==> config.mk <==
export PLATFORM = ihp-sg13g2
export DESIGN_NAME = mux_select_sequencer_flat
export DESIGN_NICKNAME = d
export VERILOG_FILES = /design/src/rtl/mux_seq_pkg.sv /design/src/rtl/mux_select_sequencer_if.sv /design/src/rtl/mux_next_channel.sv /design/src/rtl/mux_select_sequencer.sv /design/src/flat_wrapper.sv
export SDC_FILE = /design/constraint.sdc
export NUM_CORES = 1
export LEC_CHECK = 0
export ABC_CLOCK_PERIOD_IN_PS = 2000
export BUFFER_PORTS_ARGS = -buffer_cell sg13g2_buf_4
export CAP_MARGIN = 20
export CORE_UTILIZATION = 55
export DETAILED_ROUTE_END_ITERATION = 8
export PLACE_DENSITY = 0.79
export SLEW_MARGIN = 5
export SYNTH_ARGS = -nofsm -noshare
export SYNTH_HDL_FRONTEND = slang
export SYNTH_SLANG_ARGS = --single-unit
==> constraint.sdc <==
create_clock -name clk -period 2 [get_ports clk]
set_input_delay 0 -clock clk [delete_from_list [all_inputs] [get_ports clk]]
set_output_delay 0 -clock clk [all_outputs]
set_load 0.05 [all_outputs]
==> src/rtl/mux_seq_pkg.sv <==
// Shared constants for the mux select sequencer.
// Mode encodings, channel count and channel indices.
package mux_seq_pkg;
   localparam logic MODE_MANUAL = 1'b0;
   localparam logic MODE_AUTO   = 1'b1;
   localparam int   N_CH        = 4;
   localparam logic [1:0] CH_A  = 2'd0;
   localparam logic [1:0] CH_B  = 2'd1;
   localparam logic [1:0] CH_C  = 2'd2;
   localparam logic [1:0] CH_D  = 2'd3;
endpackage

==> src/rtl/mux_select_sequencer_if.sv <==
// Control and select bundle between the sequencer and its driver.
// The master drives the controls; the slave returns select and enable.
interface mux_select_sequencer_if #(
   parameter int CNT_W = 27
);
   logic             Mode;
   logic             Step;
   logic             Hold;
   logic [3:0]       Mask;
   logic [CNT_W-1:0] Dwell;
   logic [1:0]       Sel;
   logic             Enable;
   logic             Advance;

   modport master (
      output Mode, Step, Hold, Mask, Dwell,
      input  Sel, Enable, Advance
   );

   modport slave (
      input  Mode, Step, Hold, Mask, Dwell,
      output Sel, Enable, Advance
   );
endinterface

==> src/rtl/mux_next_channel.sv <==
// Rotate-priority search for the next enabled channel after cur.
// Falls back to cur itself when the mask is empty.
module mux_next_channel (
   input  logic [1:0] cur,
   input  logic [3:0] mask,
   output logic [1:0] nxt,
   output logic       found
);
   logic [1:0] idx;

   // Walk from farthest to nearest so the nearest set bit wins.
   always_comb begin
      nxt = cur;
      idx = cur;
      for (int i = 4; i >= 1; i--) begin
         idx = cur + 2'(i);
         if (mask[idx]) nxt = idx;
      end
   end

   assign found = |mask;
endmodule

==> src/rtl/mux_select_sequencer.sv <==
// Sel/Enable sequencer for a 4:1 mux with manual step and auto-scan.
// Holds the dwell counter, Step edge detect and output registers.
module mux_select_sequencer
   import mux_seq_pkg::*;
#(
   parameter int CNT_W = 27,
   parameter int N_CH  = 4
) (
   input  logic clk,
   input  logic rst_n,
   mux_select_sequencer_if.slave bus
);
   if (N_CH != 4) begin : g_bad_nch
      $error("N_CH must be 4 to match the 2-bit Sel");
   end

   logic             step_d;
   logic             mode_d;
   logic [CNT_W-1:0] cnt;
   logic [1:0]       nxt;
   logic [1:0]       sel_next;
   logic             found;
   logic             step_rise;
   logic             mode_chg;
   logic             adv;
   logic             cnt_clr;

   mux_next_channel u_next (
      .cur   (bus.Sel),
      .mask  (bus.Mask),
      .nxt   (nxt),
      .found (found)
   );

   assign step_rise = bus.Step & ~step_d;
   assign mode_chg  = bus.Mode != mode_d;

   // A dropped current channel forces a reselect ahead of Step/Hold.
   always_comb begin
      adv = 1'b0;
      priority case (1'b1)
         !found:                   adv = 1'b0;
         !bus.Mask[bus.Sel]:       adv = 1'b1;
         bus.Mode == MODE_MANUAL:  adv = step_rise;
         default:
            adv = ~bus.Hold & (cnt >= bus.Dwell);
      endcase
   end

   assign cnt_clr  = adv | mode_chg | !found
                   | (bus.Mode == MODE_MANUAL);
   assign sel_next = adv ? nxt : bus.Sel;

   always_ff @(posedge clk or negedge rst_n) begin
      if (!rst_n) begin
         step_d      <= 1'b0;
         mode_d      <= MODE_MANUAL;
         cnt         <= '0;
         bus.Sel     <= CH_A;
         bus.Enable  <= 1'b0;
         bus.Advance <= 1'b0;
      end else begin
         step_d <= bus.Step;
         mode_d <= bus.Mode;
         if (cnt_clr)
            cnt <= '0;
         else if (!bus.Hold)
            cnt <= cnt + 1'b1;
         bus.Sel     <= sel_next;
         bus.Enable  <= found & bus.Mask[sel_next];
         bus.Advance <= adv & (nxt != bus.Sel);
      end
   end
endmodule

==> src/flat_wrapper.sv <==
// flat-port wrapper written by rule: the top's interface ports become plain ports
module mux_select_sequencer_flat import mux_seq_pkg::*;
#(
   parameter int CNT_W = 27,
   parameter int N_CH  = 4
)
  (clk, rst_n, bus_Mode, bus_Step, bus_Hold, bus_Mask, bus_Dwell, bus_Sel, bus_Enable, bus_Advance);
  mux_select_sequencer_if #(.CNT_W(CNT_W)) bus_i ();
  input  logic clk;
  input  logic rst_n;
  input wire logic [$bits(bus_i.Mode)-1:0] bus_Mode;
  input wire logic [$bits(bus_i.Step)-1:0] bus_Step;
  input wire logic [$bits(bus_i.Hold)-1:0] bus_Hold;
  input wire logic [$bits(bus_i.Mask)-1:0] bus_Mask;
  input wire logic [$bits(bus_i.Dwell)-1:0] bus_Dwell;
  output wire logic [$bits(bus_i.Sel)-1:0] bus_Sel;
  output wire logic [$bits(bus_i.Enable)-1:0] bus_Enable;
  output wire logic [$bits(bus_i.Advance)-1:0] bus_Advance;
  assign bus_i.Mode = bus_Mode;
  assign bus_i.Step = bus_Step;
  assign bus_i.Hold = bus_Hold;
  assign bus_i.Mask = bus_Mask;
  assign bus_i.Dwell = bus_Dwell;
  assign bus_Sel = bus_i.Sel;
  assign bus_Enable = bus_i.Enable;
  assign bus_Advance = bus_i.Advance;
  mux_select_sequencer #(.CNT_W(CNT_W), .N_CH(N_CH)) u_core (.clk(clk), .rst_n(rst_n), .bus(bus_i));
endmodule
==> ihp-sg13g2_excerpts/config.mk <==
# Some lines of ihp-sg13g2/config.mk
# A value set with ?= is a default, which the design's own settings replace.
export DONT_USE_CELLS += \
sg13g2_lgcp_1 \
sg13g2_sighold \
sg13g2_slgcp_1 \
sg13g2_dfrbp_2
export CORE_MARGIN ?= 17.5
export PLACE_DENSITY ?= 0.65
export MIN_ROUTING_LAYER    ?= Metal2
export MAX_ROUTING_LAYER    ?= Metal5
==> ihp-sg13g2_excerpts/tech.lef <==
# Some lines of ihp-sg13g2/lef/sg13g2_tech.lef
LAYER Metal1
  TYPE ROUTING ;
  DIRECTION HORIZONTAL ;
  PITCH 0.42 ;
  WIDTH 0.16 ;
END Metal1
LAYER Metal2
  TYPE ROUTING ;
  DIRECTION VERTICAL ;
  PITCH 0.48 ;
  WIDTH 0.20 ;
END Metal2
LAYER Metal3
  TYPE ROUTING ;
  DIRECTION HORIZONTAL ;
  PITCH 0.42 ;
  WIDTH 0.20 ;
END Metal3
LAYER Metal4
  TYPE ROUTING ;
  DIRECTION VERTICAL ;
  PITCH 0.48 ;
  WIDTH 0.20 ;
END Metal4
LAYER Metal5
  TYPE ROUTING ;
  DIRECTION HORIZONTAL ;
  PITCH 0.42 ;
  WIDTH 0.20 ;
END Metal5
# Some lines of ihp-sg13g2/lef/sg13g2_stdcell.lef
SITE CoreSite
  CLASS CORE ;
  SIZE 0.48 BY 3.78 ;
END CoreSite
==> ihp-sg13g2_excerpts/setRC.tcl <==
# Some lines of ihp-sg13g2/setRC.tcl
# kohm/um and pF/um, for estimates until the routed wires are extracted.
set_layer_rc -layer Metal2 -resistance 2.53519E-03 -capacitance 1.69121E-04
set_layer_rc -layer Metal3 -resistance 1.54329E-03 -capacitance 1.82832E-04
set_layer_rc -layer Metal4 -resistance 6.31424E-04 -capacitance 1.66454E-04
set_layer_rc -layer Metal5 -resistance 6.84051E-04 -capacitance 8.57431E-05
set_wire_rc -signal -resistance 2.07259E-03 -capacitance 1.73072E-04
set_wire_rc -clock -resistance 2.48603E-03 -capacitance 1.44812E-04
==> ihp-sg13g2_excerpts/cells.lib <==
/* Excerpt of the cell library that the flow read, with its values unchanged. Cells: for some kinds
   of gate, the type with the most total area after synthesis of the first run. Some cells of the
   worst setup path after synthesis of the first run are included. Delay tables are given for some
   arcs of that path, cut to the rows and columns near its slews and loads. The other tables are
   samples, cut to their first index points. Other cells, attributes and tables are omitted. */
/* ihp-sg13g2/lib/sg13g2_stdcell_typ_1p20V_25C.lib */
library (sg13g2_stdcell_typ_1p20V_25C) {
  delay_model : table_lookup;
  capacitive_load_unit (1,pf);
  leakage_power_unit : "1pW";
  time_unit : "1ns";
  voltage_unit : "1V";
  nom_temperature : 25;
  nom_voltage : 1.2;
  operating_conditions (sg13g2_stdcell_typ_1p20V_25C) {
    process : 1;
    temperature : 25;
    voltage : 1.2;
  }
  power_lut_template (POWER_7x7ds1) {
    variable_1 : input_transition_time;
    variable_2 : total_output_net_capacitance;
  }
  lu_table_template (TIMING_DELAY_7x7ds1) {
    variable_1 : input_net_transition;
    variable_2 : total_output_net_capacitance;
  }
  power_lut_template (passive_POWER_7x1ds1) {
    variable_1 : input_transition_time;
  }
  cell (sg13g2_a21oi_1) {
    area : 9.072;
    cell_leakage_power : 114.477;
    pin (Y) {
      direction : "output";
      function : "!((A1*A2)+B1)";
      max_capacitance : 0.3;
      timing () {
        related_pin : "A2";
        timing_sense : negative_unate;
        timing_type : combinational;
        cell_rise (TIMING_DELAY_7x7ds1) {
          index_1 ("0.0186, 0.0966");
          index_2 ("0.001, 0.0234");
          values ( \
            "0.0549455, 0.186451", \
            "0.0831245, 0.219637" \
          );
        }
      }
    }
    pin (A1) {
      direction : "input";
      capacitance : 0.00301392;
    }
    pin (A2) {
      direction : "input";
      capacitance : 0.00304949;
    }
    pin (B1) {
      direction : "input";
      capacitance : 0.00287829;
    }
  }
  cell (sg13g2_and3_1) {
    area : 12.7008;
    pin (X) {
      direction : "output";
      function : "(A*B*C)";
      max_capacitance : 0.3;
      timing () {
        related_pin : "C";
        timing_sense : positive_unate;
        timing_type : combinational;
        cell_rise (TIMING_DELAY_7x7ds1) {
          index_1 ("0.0966, 0.174");
          index_2 ("0.001, 0.0234, 0.039");
          values ( \
            "0.132, 0.208011, 0.252019", \
            "0.152779, 0.230248, 0.274508" \
          );
        }
      }
    }
    pin (A) {
      direction : "input";
      capacitance : 0.00253572;
    }
    pin (B) {
      direction : "input";
      capacitance : 0.00251441;
    }
    pin (C) {
      direction : "input";
      capacitance : 0.00252248;
    }
  }
  cell (sg13g2_buf_4) {
    area : 14.5152;
    pin (X) {
      direction : "output";
      function : "A";
      max_capacitance : 1.2;
      timing () {
        related_pin : "A";
        timing_sense : positive_unate;
        timing_type : combinational;
        cell_rise (TIMING_DELAY_7x7ds1) {
          index_1 ("0.0186, 0.0966");
          index_2 ("0.001, 0.0936, 0.156");
          values ( \
            "0.0708627, 0.146472, 0.190494", \
            "0.112562, 0.189354, 0.233147" \
          );
        }
      }
    }
    pin (A) {
      direction : "input";
      capacitance : 0.00370215;
    }
  }
  cell (sg13g2_dfrbpq_1) {
    area : 48.9888;
    cell_leakage_power : 510.516;
    pin (Q) {
      direction : "output";
      function : "IQ";
      max_capacitance : 0.3;
      timing () {
        related_pin : "CLK";
        timing_sense : non_unate;
        timing_type : rising_edge;
        cell_rise (TIMING_DELAY_7x7ds1) {
          index_1 ("0.0186, 0.0966, 0.174");
          index_2 ("0.001, 0.0234");
          values ( \
            "0.156312, 0.221556", \
            "0.193883, 0.259702", \
            "0.219552, 0.28525" \
          );
        }
      }
    }
    pin (CLK) {
      direction : "input";
      capacitance : 0.00276968;
      internal_power () {
        rise_power (passive_POWER_7x1ds1) {
          index_1 ("0.0186, 0.0966, 0.174");
          values ( \
            "0.0110468, 0.0106605, 0.0106869" \
          );
        }
      }
    }
    pin (D) {
      direction : "input";
      capacitance : 0.00141962;
    }
    pin (RESET_B) {
      direction : "input";
      capacitance : 0.00508666;
    }
    ff (IQ,IQN) {
      clear : "RESET_B'";
      clocked_on : "CLK";
      next_state : "D";
    }
  }
  cell (sg13g2_nand4_1) {
    area : 10.8864;
    pin (Y) {
      direction : "output";
      function : "!(A*B*C*D)";
      max_capacitance : 0.3;
      timing () {
        related_pin : "D";
        timing_sense : negative_unate;
        timing_type : combinational;
        cell_fall (TIMING_DELAY_7x7ds1) {
          index_1 ("0.0186, 0.0966, 0.174");
          index_2 ("0.001, 0.0234");
          values ( \
            "0.0829563, 0.26089", \
            "0.108794, 0.289985", \
            "0.1265, 0.313436" \
          );
        }
      }
    }
    pin (A) {
      direction : "input";
      capacitance : 0.00287103;
    }
    pin (B) {
      direction : "input";
      capacitance : 0.00301034;
    }
    pin (C) {
      direction : "input";
      capacitance : 0.00302907;
    }
    pin (D) {
      direction : "input";
      capacitance : 0.00299934;
    }
  }
  cell (sg13g2_nor2_1) {
    area : 7.2576;
    cell_leakage_power : 82.9235;
    pin (Y) {
      direction : "output";
      function : "!(A+B)";
      max_capacitance : 0.3;
    }
    pin (A) {
      direction : "input";
      capacitance : 0.00304068;
    }
    pin (B) {
      direction : "input";
      capacitance : 0.00291906;
    }
  }
  cell (sg13g2_nor4_2) {
    area : 21.7728;
    pin (Y) {
      direction : "output";
      function : "!(A+B+C+D)";
      max_capacitance : 0.6;
      timing () {
        related_pin : "C";
        timing_sense : negative_unate;
        timing_type : combinational;
        cell_rise (TIMING_DELAY_7x7ds1) {
          index_1 ("0.0966, 0.174, 0.3294");
          index_2 ("0.001, 0.0468, 0.078");
          values ( \
            "0.115165, 0.392629, 0.577629", \
            "0.13108, 0.416917, 0.602156", \
            "0.153907, 0.466131, 0.653109" \
          );
        }
      }
    }
    pin (A) {
      direction : "input";
      capacitance : 0.00575888;
    }
    pin (B) {
      direction : "input";
      capacitance : 0.00571716;
    }
    pin (C) {
      direction : "input";
      capacitance : 0.00567206;
    }
    pin (D) {
      direction : "input";
      capacitance : 0.00553397;
    }
  }
  cell (sg13g2_or3_1) {
    area : 12.7008;
    pin (X) {
      direction : "output";
      function : "(A+B+C)";
      max_capacitance : 0.3;
      timing () {
        related_pin : "C";
        timing_sense : positive_unate;
        timing_type : combinational;
        cell_fall (TIMING_DELAY_7x7ds1) {
          index_1 ("0.0186, 0.0966, 0.174, 0.3294");
          index_2 ("0.001, 0.0234");
          values ( \
            "0.11264, 0.18736", \
            "0.141305, 0.216676", \
            "0.164365, 0.241043", \
            "0.199386, 0.278259" \
          );
        }
      }
    }
    pin (A) {
      direction : "input";
      capacitance : 0.00259423;
    }
    pin (B) {
      direction : "input";
      capacitance : 0.00252763;
    }
    pin (C) {
      direction : "input";
      capacitance : 0.00240308;
    }
  }
  cell (sg13g2_xor2_1) {
    area : 14.5152;
    cell_leakage_power : 184.817;
    pin (X) {
      direction : "output";
      function : "(A^B)";
      max_capacitance : 0.3;
      internal_power () {
        related_pin : "B";
        rise_power (POWER_7x7ds1) {
          index_1 ("0.0186, 0.0966, 0.174");
          index_2 ("0.001, 0.0234, 0.039");
          values ( \
            "0.00742155, 0.00698425, 0.00675817", \
            "0.00669373, 0.00663575, 0.00648968", \
            "0.00653117, 0.00655329, 0.00644609" \
          );
        }
      }
    }
    pin (A) {
      direction : "input";
      capacitance : 0.00574527;
    }
    pin (B) {
      direction : "input";
      capacitance : 0.00513561;
    }
  }
}
# Word-level counts from Yosys, hierarchy flattened
# Index checks and enable logic that the tools add are counted.
# op_classes
n_bitwise,10
addsub,4
shift,0
multipliers,0
n_eq_ne,3
n_reduce_logical,2
n_div,0
n_lt_le_gt_ge,6
n_mux,19
# op_table
cell,count
two-way mux 27 bit,2
"adder 27 x 1 -> 27 bit, second input constant",1
>= comparator 27 bit,1
"< comparator 2 x 3 -> 1 bit, second input constant",5
binary-select mux 1 bit (select 2 bit),5
two-way mux 1 bit,8
two-way mux 2 bit,4
"adder 2 bit, second input constant",2
AND 1 bit,4
OR reduction 4 bit,1
NOT 1 bit,3
OR 1 bit,3
"adder 2 x 1 -> 2 bit, second input constant",1
"inequality test 2 x 1 -> 1 bit, second input constant",1
inequality test 2 bit,1
zero test 1 bit,1
inequality test 1 bit,1
# word_totals
latchBits,0
regBits,33
n_memories,0
out_inout_bits,4
elab_cells,50
ramBits,0
mem_bits_ro,0

# Longest topological paths before layout
# Gate-level depths: netlist of the first run.
# depth
ltp_word,10
ltp_mapped,11
mapped_depth_nobuf,8

# By module
# A second synthesis of the first run with hierarchy kept.
# hier_totals
cells_unflattened,270
area_unflattened_um2,4071.3
# modules_own_cells
module,seq_area_each_um2,instances,area_each_um2,cells_each
mux_select_sequencer,1616.6,1,3919.0,255
mux_next_channel,0.0,1,152.4,15

# Worst setup path before layout of the first run
# No wires, ideal clock.
# synth_timing
path_type,reg2reg
from,register u_core.cnt[1]
to,register u_core.cnt[26]
path_buffers,1
t_arrival_ns,1.628
required_time_ns,1.877
stages_incl_launch_ff,10
path_slack_ns,0.249
setup_time_ns,0.123
path_cell_list,dfrbpq_1 nand3b_1 nor4_2 and3_1 buf_4 nand4_1 nor4_2 nand3_1 or3_1 a21oi_1
# synth_via
elab_chain_cells,9
word_cells_on_any_way,12
classes_between,1 x add/sub; 1 x order compare; 1 x eq/ne; 5 x mux; 4 x bitwise
# synth_lines
element,line_no,source
start: declaration,mux_select_sequencer.sv:19,logic [CNT_W-1:0] cnt;
start signal: assignment,mux_select_sequencer.sv:68,cnt <= cnt + 1'b1;
>= comparator 27 bit,mux_select_sequencer.sv:46,adv = ~bus.Hold & (cnt >= bus.Dwell);
AND 1 bit,mux_select_sequencer.sv:46,
two-way mux 1 bit (3 in series),mux_select_sequencer.sv:41,priority case (1'b1)
OR 1 bit (2 in series),mux_select_sequencer.sv:50,assign cnt_clr = adv | mode_chg | !found
OR 1 bit,mux_select_sequencer.sv:51,| (bus.Mode == MODE_MANUAL);
inequality test 2 x 1 -> 1 bit (no source line) / two-way mux 27 bit (equally long branches),--,
# Several ways; a longest one is shown, not always the timed one. The select of a mux whose other input is x is not followed.
# A chain may end at the register's enable or synchronous reset.

# Worst setup path in the final report of the first run
# Same ends and word-level chain as after synthesis.

# The excerpt's cells in the synthesized netlist of the first run
# synth_cells_by_type
lib_cell,count,total_area_um2
dfrbpq_1,33,1616.6
xor2_1,17,246.8
nor2_1,32,232.2
a21oi_1,17,154.2
nand4_1,12,130.6
nor4_2,2,43.5
and3_1,3,38.1
buf_4,2,29.0
or3_1,1,12.7
types not in the excerpt (21),151,1475.0
all cells,270,3978.9

# Worst setup path after synthesis of the first run, arc by arc
# No wires, ideal clock.
# synth_launch
path_type,reg2reg
launch_clk_at_ns,0.0000
# synth_path_arcs
lib_cell,arc,edge_in_out,in_slew_ns,load_cap_pF,arc_delay_ns,out_arrival_ns
dfrbpq_1,CLK->Q,rise->rise,0.0000,0.0180,0.1969,0.1969
nand3b_1,C->Y,rise->fall,0.0826,0.0192,0.1950,0.3919
nor4_2,C->Y,fall->rise,0.1826,0.0108,0.1937,0.5856
and3_1,C->X,rise->rise,0.1655,0.0039,0.1604,0.7460
buf_4,A->X,rise->rise,0.0373,0.0201,0.0965,0.8425
nand4_1,D->Y,rise->fall,0.0379,0.0138,0.1918,1.0342
nor4_2,B->Y,fall->rise,0.1886,0.0113,0.2140,1.2482
nand3_1,C->Y,rise->fall,0.1661,0.0105,0.1617,1.4099
or3_1,C->X,fall->fall,0.1188,0.0030,0.1547,1.5646
a21oi_1,A2->Y,fall->rise,0.0355,0.0014,0.0635,1.6281
# synth_capture
t_arrival_ns,1.6281
required_time_ns,1.8772
path_slack_ns,0.2492

==> results of run 1 <==
final cells by class:
cell class	instances	area, um^2
repair buffers	54	704
clock buffers	9	131
clock inverters	7	38.1
inverters	17	92.5
flip-flops and latches	33	1620
fillers	352	2240
multi-input cells	213	2200
metrics by stage:
stage	util, %	hold slack, ps
after global routing	68.1	10.8
after global placement	64.8	98.1
after floorplan	-	32.2
after CTS	67.9	14.6
final	68.1	29.0
after detailed placement	64.8	102
routing by layer:
layer | GRT usage (%) | vias to the layer above
Metal1 | - | 1072
Metal2 | 20.2 | 881
Metal3 | 10.6 | 25
Metal4 | 0 | 0
Metal5 | 0 | -
where the power goes:
part / total [mW] / switching [mW] / internal (mW)
combinational: 0.318 / 0.168 / 0.149
sequential: 0.952 / 0.0200 / 0.932
clock: 0.337 / 0.162 / 0.175
total: 1.61 / 0.350 / 1.26
critical path: stages, from the launching register on:
cell and delay [ps]:
dfrbpq_1 230, nand3b_1 150, nor4_2 230, and3_1 240
nand4_1 110, buf_2 120, nor4_2 200, nand3_1 190
or3_1 170, a21oi_1 70
synthesized netlist by cell type, types with 2 or more instances:
master / instances
dfrbpq_1: 33
nor2_1: 32
nor2b_1: 23
a21oi_1: 17
inv_1: 17
xor2_1: 17
nand2b_1: 16
xnor2_1: 16
o21ai_1: 13
nand2_1: 12
nand4_1: 12
nand3_1: 10
nor3_1: 8
and2_1: 6
buf_1: 5
nor4_1: 5
nand3b_1: 4
a221oi_1: 3
a22oi_1: 3
and3_1: 3
a21o_1: 2
and4_1: 2
buf_4: 2
nor4_2: 2
or4_1: 2
how the worst min path moves through the flow:
stage                      from           endpoint  slack (ps)
CTS                    bus_Hold      u_core.cnt[0]          10
finish                 bus_Hold      u_core.cnt[0]          30
global route        bus_Mask[0]  u_core.bus.Enable          10
detailed placement     bus_Step      u_core.step_d         100
floorplan              bus_Mode      u_core.mode_d          30
global placement       bus_Step      u_core.step_d         100
registers in the layout (all words and copies together) (netlist names):
| signal | count |
|---|---|
| u_core.bus.Advance | 1 |
| u_core.bus.Enable | 1 |
| u_core.bus.Sel | 2 |
| u_core.cnt | 27 |
| u_core.mode_d | 1 |
| u_core.step_d | 1 |
cells by family (layout without fill, tap and decap cells):
family                 Yosys count  count (layout)  synth area share [%]
multiplexers                     1               1                 0.958
AND/OR/NAND/NOR                141             141                  33.0
buffers and inverters           24              87                  3.97
XOR/XNOR                        33              33                  12.0
AO/OA/AOI/OAI                   38              38                  9.39
flip-flops                      33              33                  40.6
what timing repair did:
item	4_1_cts	5_1_grt
endpoints found under the setup margin	0	2
hold buffers	3	0
endpoints found under the hold margin	6	0
setup buffers	0	2
==> flow_metrics.tcl, run 1 <==
set metrics [dict create \
    outcome "finished clean" \
    maxCapViolations 0 \
    max_freq_mhz 550 \
    die_h_um 120 \
    clock_path_buffers 2 \
    reg2regPathDepth 9 \
    syn_area_um2 3980 \
    clkLatencyLatePin_ps 220 \
    fp.coreArea_um2 7030 \
    cts_resized 0 \
    ys_seq_area_share_pct 40.6 \
    worstSetupEndpoint "u_core.cnt[26]" \
    cts_tree "done" \
    worst-setup-path-type "register to register" \
    nets 364 \
    first_pass_iters 4 \
    cp-start-kind "register" \
    cts_made_buffers 9 \
    diodes 0 \
    wl_per_cell_um 21.8 \
    hold_violations 0 \
    r2r_slack_ps 180 \
    worstMarginPinSlew_ps 271 \
    grt_pass1_wl_um 12000 \
    post-dp-hpwl_um 5840 \
    nWellTaps 0 \
    vias_per_cell 5.94 \
    synthCells 270 \
    ant_nets 0 \
    timing.rr.start "u_core.cnt[1]" \
    reg2reg_to "u_core.cnt[26]" \
    dieArea_um2 14400 \
    layout-drive-gt1-share_pct 15.9 \
    wl_metal3_um 2780 \
    io_buffer_count 39 \
    powerDensity_nw_per_um2 336 \
    clkSinkCount 33 \
    drv_fanout 0 \
    stdcell_count 333 \
    ir_drop_mv 2.55 \
    highest_layer "Metal4" \
    p_leak_nw 166 \
    place_ws_ps 110 \
    synth.distinct_cells 30 \
    hold_path_class "primary input to register" \
    min_path_cells 3 \
    crit_start "u_core.cnt[1]" \
    vias 1978 \
    crit_path_max_fanout 6 \
    grt_max_degree 9 \
    slew_viol_final 0 \
    final_common_cell "buf_4" \
    grt_pass1_vias 1978 \
    rsz0062_at_grt "no" \
    required_ps 2100 \
    cp-end-kind "register" \
    drt-total-wl_um 7260 \
    drc_errors 0 \
    synth-seq-cells 33 \
    antenna_found_initial 0 \
    gp_congestion 0.468 \
    fp.dieW_um 120 \
    grt_use_total_pct 7.42 \
    cts.clk_slew.worst_paths_ps 40 \
    syn_area_per_cell_um2 14.7 \
    worst-endpoint-arrival_ps 1920 \
    final-setup-viol-count 0 \
    final_area_um2 4790 \
    fin_tns_setup_ps 0 \
    place_area_um2 4550 \
    cts_max_level 3 \
    yosys-top-cells-area "dfrbpq_1, xor2_1, nor2_1, xnor2_1, nor2b_1" \
    yosys.area.top_type "dfrbpq_1" \
    slew_headroom_pct 89.2 \
    post-route-period-util_pct 91.0 \
    clock_skew_ps 4.53 \
    num_rows 22 \
    first_iter_violations 112 \
    dp.cells 312 \
    grt-ovfl-total 0 \
    root_buffer "buf_4" \
    ys.warnings.count 1 \
    syn2layout_area_growth_pct 20.3 \
    drt-metal2-wl_um 4330 \
    synthFlopType "dfrbpq_1" \
    layout_common_cells "buf_4, dfrbpq_1, nor2_1, inv_1, nor2b_1" \
    power_mw 1.61 \
    period_minus_slack_ps 1820 \
    wl_metal4_um 151 \
    num_io_pins 40 \
    setup_slack_ps 181 \
    syn-num-nets 306 \
    start_util_pct 56.6 \
    synth_top_area_share_pct 40.6 \
]
No activity file was read; power rests on OpenSTA's default activity.
==> run 2, diff against run 1 <==
--- a/config.mk
+++ b/config.mk
@@ -10,7 +10,8 @@
 export CAP_MARGIN = 20
 export CORE_UTILIZATION = 55
 export DETAILED_ROUTE_END_ITERATION = 8
-export PLACE_DENSITY = 0.79
+export PLACE_DENSITY = 0.87
+export SKIP_CTS_REPAIR_TIMING = 1
 export SLEW_MARGIN = 5
 export SYNTH_ARGS = -nofsm -noshare
 export SYNTH_HDL_FRONTEND = slang
==> run 2 against run 1 <==
Effect of this change:
- global-route usage decreased by 0.17 points
- critical path depth decreased by 1
- clock skew decreased by 2.0 ps
- sequential power about the same
- routed wire length decreased by 0.29%
- first-iteration DRC count decreased by 8.0%
- flip-flop and latch count unchanged
- via count increased by 3.2%
- largest cell class unchanged
- highest routed layer unchanged
==> flow_metrics.tcl, run 2 (synthesized netlist as in run 1, its figures left out) <==
set metrics [dict create \
    diodes 0 \
    fin_tns_setup_ps 0 \
    grt_pass1_vias 1966 \
    power_mw 1.60 \
    r2r_slack_ps 50 \
    start_util_pct 56.6 \
    whs_ps 19.8 \
    cts.clk_slew.worst_paths_ps 40 \
    clkLatencyLatePin_ps 220 \
    antenna_found_initial 0 \
    root_buffer "buf_4" \
    vias_per_cell 6.15 \
    worstMarginPinSlew_ps 260 \
    clock_path_buffers 2 \
    cp-start-kind "register" \
    grt-ovfl-total 0 \
    clkSinkCount 33 \
    final_util_pct 68.0 \
    worst-endpoint-arrival_ps 2040 \
    clock_skew_ps 2.56 \
    post-dp-hpwl_um 5730 \
    p_leak_nw 166 \
    wl_per_cell_um 21.8 \
    die_h_um 120 \
    slew_headroom_pct 89.6 \
    grt_pass1_wl_um 11600 \
    post-route-period-util_pct 97.4 \
    drc_errors 0 \
    drt-total-wl_um 7240 \
    slew_viol_final 0 \
    maxCapViolations 0 \
    drv_fanout 0 \
    place_ws_ps 102 \
    num_rows 22 \
    cts_max_level 3 \
    nets 363 \
    fp.dieW_um 120 \
    nWellTaps 0 \
    largest_register_ffs 27 \
    dieArea_um2 14400 \
    cts_tree "done" \
    powerDensity_nw_per_um2 336 \
    ir_drop_mv 2.48 \
    crit_path_max_fanout 6 \
    period_minus_slack_ps 1950 \
    setup_slack_ps 52.6 \
    largest-register "u_core.cnt" \
    cts_made_buffers 9 \
    layout-drive-gt1-share_pct 15.7 \
    outcome "finished clean" \
    largest_registers "u_core.cnt: 27 flops, u_core.bus.Sel: 2 flops" \
    fp.coreArea_um2 7030 \
    grt_max_degree 9 \
    hold_violations 0 \
    first_pass_iters 4 \
    vias 2042 \
    hold_path_class "primary input to register" \
    final_common_cell "buf_4" \
    gp_congestion 0.461 \
    required_ps 2100 \
    final-setup-viol-count 0 \
    num_io_pins 40 \
    cp-end-kind "register" \
    grt_use_total_pct 7.25 \
    worst-setup-path-type "register to register" \
    ant_nets 0 \
    io_buffer_count 39 \
    max_freq_mhz 514 \
    syn2layout_area_growth_pct 20.1 \
    layout_common_cells "buf_4, dfrbpq_1, nor2_1, inv_1, nor2b_1" \
    first_iter_violations 103 \
]
## run 2: cell types whose count changed in the layout (fill, tap and decap cells not counted), sizes merged
cell / previous run / this run
buf: 60 / 59
## run 2: per-stage QoR
stage	cell area (um^2)	std cells
floorplan	3980	270
global placement	4550	311
detailed placement	4550	311
CTS	4710	327
global route	4780	332
finish	4780	332
## run 2: path summary, 6_finish.rpt
kind | start | end | cells past startpoint
max | u_core.cnt[1] | u_core.cnt[26] | 8
min | bus_Hold | u_core.cnt[0] | 3
max reg2reg | u_core.cnt[1] | u_core.cnt[26] | 8
min reg2reg | u_core.cnt[0] | u_core.cnt[0] | 2
max in group asynchronous | rst_n | u_core.cnt[20] | 3
min in group asynchronous | rst_n | u_core.cnt[15] | 2
## run 2: routing by layer
| metal | vias up | global-route usage, % | routed length, um |
|---|---|---|---|
| Metal1 | 1072 | - | - |
| Metal4 | 0 | 0.0666 | 168 |
| Metal2 | 937 | 19.8 | 4280 |
| Metal3 | 33 | 10.3 | 2800 |
| Metal5 | - | 0 | 0 |
## run 2: where the power goes
part | internal, mW | switching, mW
Sequential | 0.932 | 0.0207
Combinational | 0.148 | 0.164
Clock | 0.175 | 0.164
Total | 1.26 | 0.350
## run 2: final cells by class
cell class	instances	area (um^2)
clock inverters	7	38.1
multi-input cells	213	2200
repair buffers	53	695
fillers	356	2250
clock buffers	9	131
flip-flops and latches	33	1620
inverters	17	92.5
## run 2: worst max-delay path: stages, from the launching register on
cell      delay (ps)
dfrbpq_1         230
nand3b_1         150
nor4_2           220
and3_1           260
nand4_1          230
nor4_2           240
nand3_1          230
o21ai_1          170
a21oi_1           90
==> run 3, diff against run 2 <==
--- a/config.mk
+++ b/config.mk
@@ -10,7 +10,7 @@
 export CAP_MARGIN = 20
 export CORE_UTILIZATION = 55
 export DETAILED_ROUTE_END_ITERATION = 8
-export PLACE_DENSITY = 0.87
+export PLACE_DENSITY = 0.79
 export SKIP_CTS_REPAIR_TIMING = 1
 export SLEW_MARGIN = 5
 export SYNTH_ARGS = -nofsm -noshare
==> run 3 against run 2 <==
Effect of this change:
- first-iteration DRC count grew 2.9%
- total power about the same
- critical path type unchanged
- clock power is 1% lower
- count of clock-buffer cells in the layout stayed put
- clock skew is 2.0 ps higher
- sequential power barely moved
- flip-flop and latch count unchanged
- routed wire length increased by 0.37%
- design area up 0.19%
- cell count up 0.30%
- highest routed layer unchanged
- maximum frequency is 7.0% higher
==> flow_metrics.tcl, run 3 (synthesized netlist as in run 1, its figures left out) <==
set metrics [dict create \
    layout-drive-gt1-share_pct 15.9 \
    fin_tns_setup_ps 0 \
    fp.dieW_um 120 \
    period_minus_slack_ps 1820 \
    reg2regPathDepth 9 \
    fp.coreArea_um2 7030 \
    hold_path_end "u_core.cnt[0]" \
    max_freq_mhz 549 \
    worstMarginPinSlew_ps 271 \
    timing.rr.start "u_core.cnt[1]" \
    p_leak_nw 166 \
    grt_max_degree 9 \
    clkLatencyLatePin_ps 220 \
    hold_path_class "primary input to register" \
    crit_path_max_fanout 6 \
    grt_pass1_vias 1964 \
    num_io_pins 40 \
    use_metal4_pct 0 \
    vias_per_cell 5.94 \
    clock_skew_ps 4.53 \
    place_area_um2 4550 \
    final-setup-viol-count 0 \
    nets 364 \
    worst-setup-path-type "register to register" \
    metal2_usage_pct 20.1 \
    wl_per_cell_um 21.8 \
    largest_register_ffs 27 \
    vias 1978 \
    nWellTaps 0 \
    cts_tree "done" \
    post-route-period-util_pct 91.0 \
    drt-total-wl_um 7270 \
    dieArea_um2 14400 \
    drv_fanout 0 \
    final_common_cell "buf_4" \
    ant_nets 0 \
    root_buffer "buf_4" \
    clkSinkCount 33 \
    clock_path_buffers 2 \
    largest-register "u_core.cnt" \
    die_h_um 120 \
    post-dp-hpwl_um 5840 \
    use_metal3_pct 10.6 \
    hold_start "bus_Hold" \
    grt-ovfl-total 0 \
    powerDensity_nw_per_um2 336 \
    slew_headroom_pct 89.2 \
    required_ps 2100 \
    layout_common_cells "buf_4, dfrbpq_1, nor2_1, inv_1, nor2b_1" \
    grt_use_total_pct 7.38 \
    hold_violations 0 \
    reg2reg_to "u_core.cnt[26]" \
    grt_busiest_layer "Metal2" \
    first_iter_violations 106 \
    cts.clk_slew.worst_paths_ps 40 \
    cp-start-kind "register" \
    cts_made_buffers 9 \
    drc_errors 0 \
    first_pass_iters 4 \
    min_path_cells 3 \
    grt_pass1_wl_um 11900 \
    maxCapViolations 0 \
    r2r_slack_ps 180 \
    syn2layout_area_growth_pct 20.3 \
    num_rows 22 \
    ir_drop_mv 2.55 \
    whs_ps 29.0 \
    io_buffer_count 39 \
    worst-endpoint-arrival_ps 1920 \
    diodes 0 \
    outcome "finished clean" \
    largest_registers "u_core.cnt: 27 flops, u_core.bus.Sel: 2 flops" \
    antenna_found_initial 0 \
    final_area_um2 4790 \
    rsz0062_at_grt "no" \
    gp_congestion 0.468 \
    slew_viol_final 0 \
    cp-end-kind "register" \
    start_util_pct 56.6 \
    power_mw 1.61 \
    cts_max_level 3 \
]
==> run 3: worst max path at each step <==
stage	end	start	slack (ps)
global placement	u_core.cnt[26]	u_core.cnt[1]	230
global route	u_core.cnt[26]	u_core.cnt[1]	60
CTS	u_core.cnt[26]	u_core.cnt[1]	90
floorplan	u_core.cnt[26]	u_core.cnt[1]	250
detailed placement	u_core.cnt[26]	u_core.cnt[1]	110
finish	u_core.cnt[26]	u_core.cnt[1]	180
==> run 3: stage by stage <==
step / setup WS (ps) / std cells / utilization [%]
after floorplan: 249 / 270 / -
after global placement: 231 / 312 / 64.8
after detailed placement: 110 / 312 / 64.8
after CTS: 93.0 / 328 / 67.2
after global routing: 56.1 / 333 / 68.1
final: 179 / 333 / 68.1
==> run 3: critical path, cell delays in order, from the launching register on <==
cell and delay (ps):
dfrbpq_1 230, nand3b_1 150, nor4_2 230, and3_1 240, nand4_1 110, buf_2 120
nor4_2 200, nand3_1 190, or3_1 170, a21oi_1 70
==> run 3: cell type report <==
class                   count  area [um^2]
flip-flops and latches     33         1620
clock inverters             7         38.1
repair buffers             54          704
fillers                   351         2240
multi-input cells         213         2200
inverters                  17         92.5
clock buffers               9          131
==> run 3: power by group <==
group	switching (mW)	internal [mW]	total [mW]
clock	0.161	0.175	0.336
sequential	0.0200	0.932	0.952
combinational	0.168	0.149	0.318
==> run 3: routing by layer <==
| layer | wire length, um | up-vias |
|---|---|---|
| Metal1 | - | 1072 |
| Metal2 | 4330 | 881 |
| Metal3 | 2780 | 25 |
| Metal4 | 151 | 0 |
| Metal5 | 0 | - |
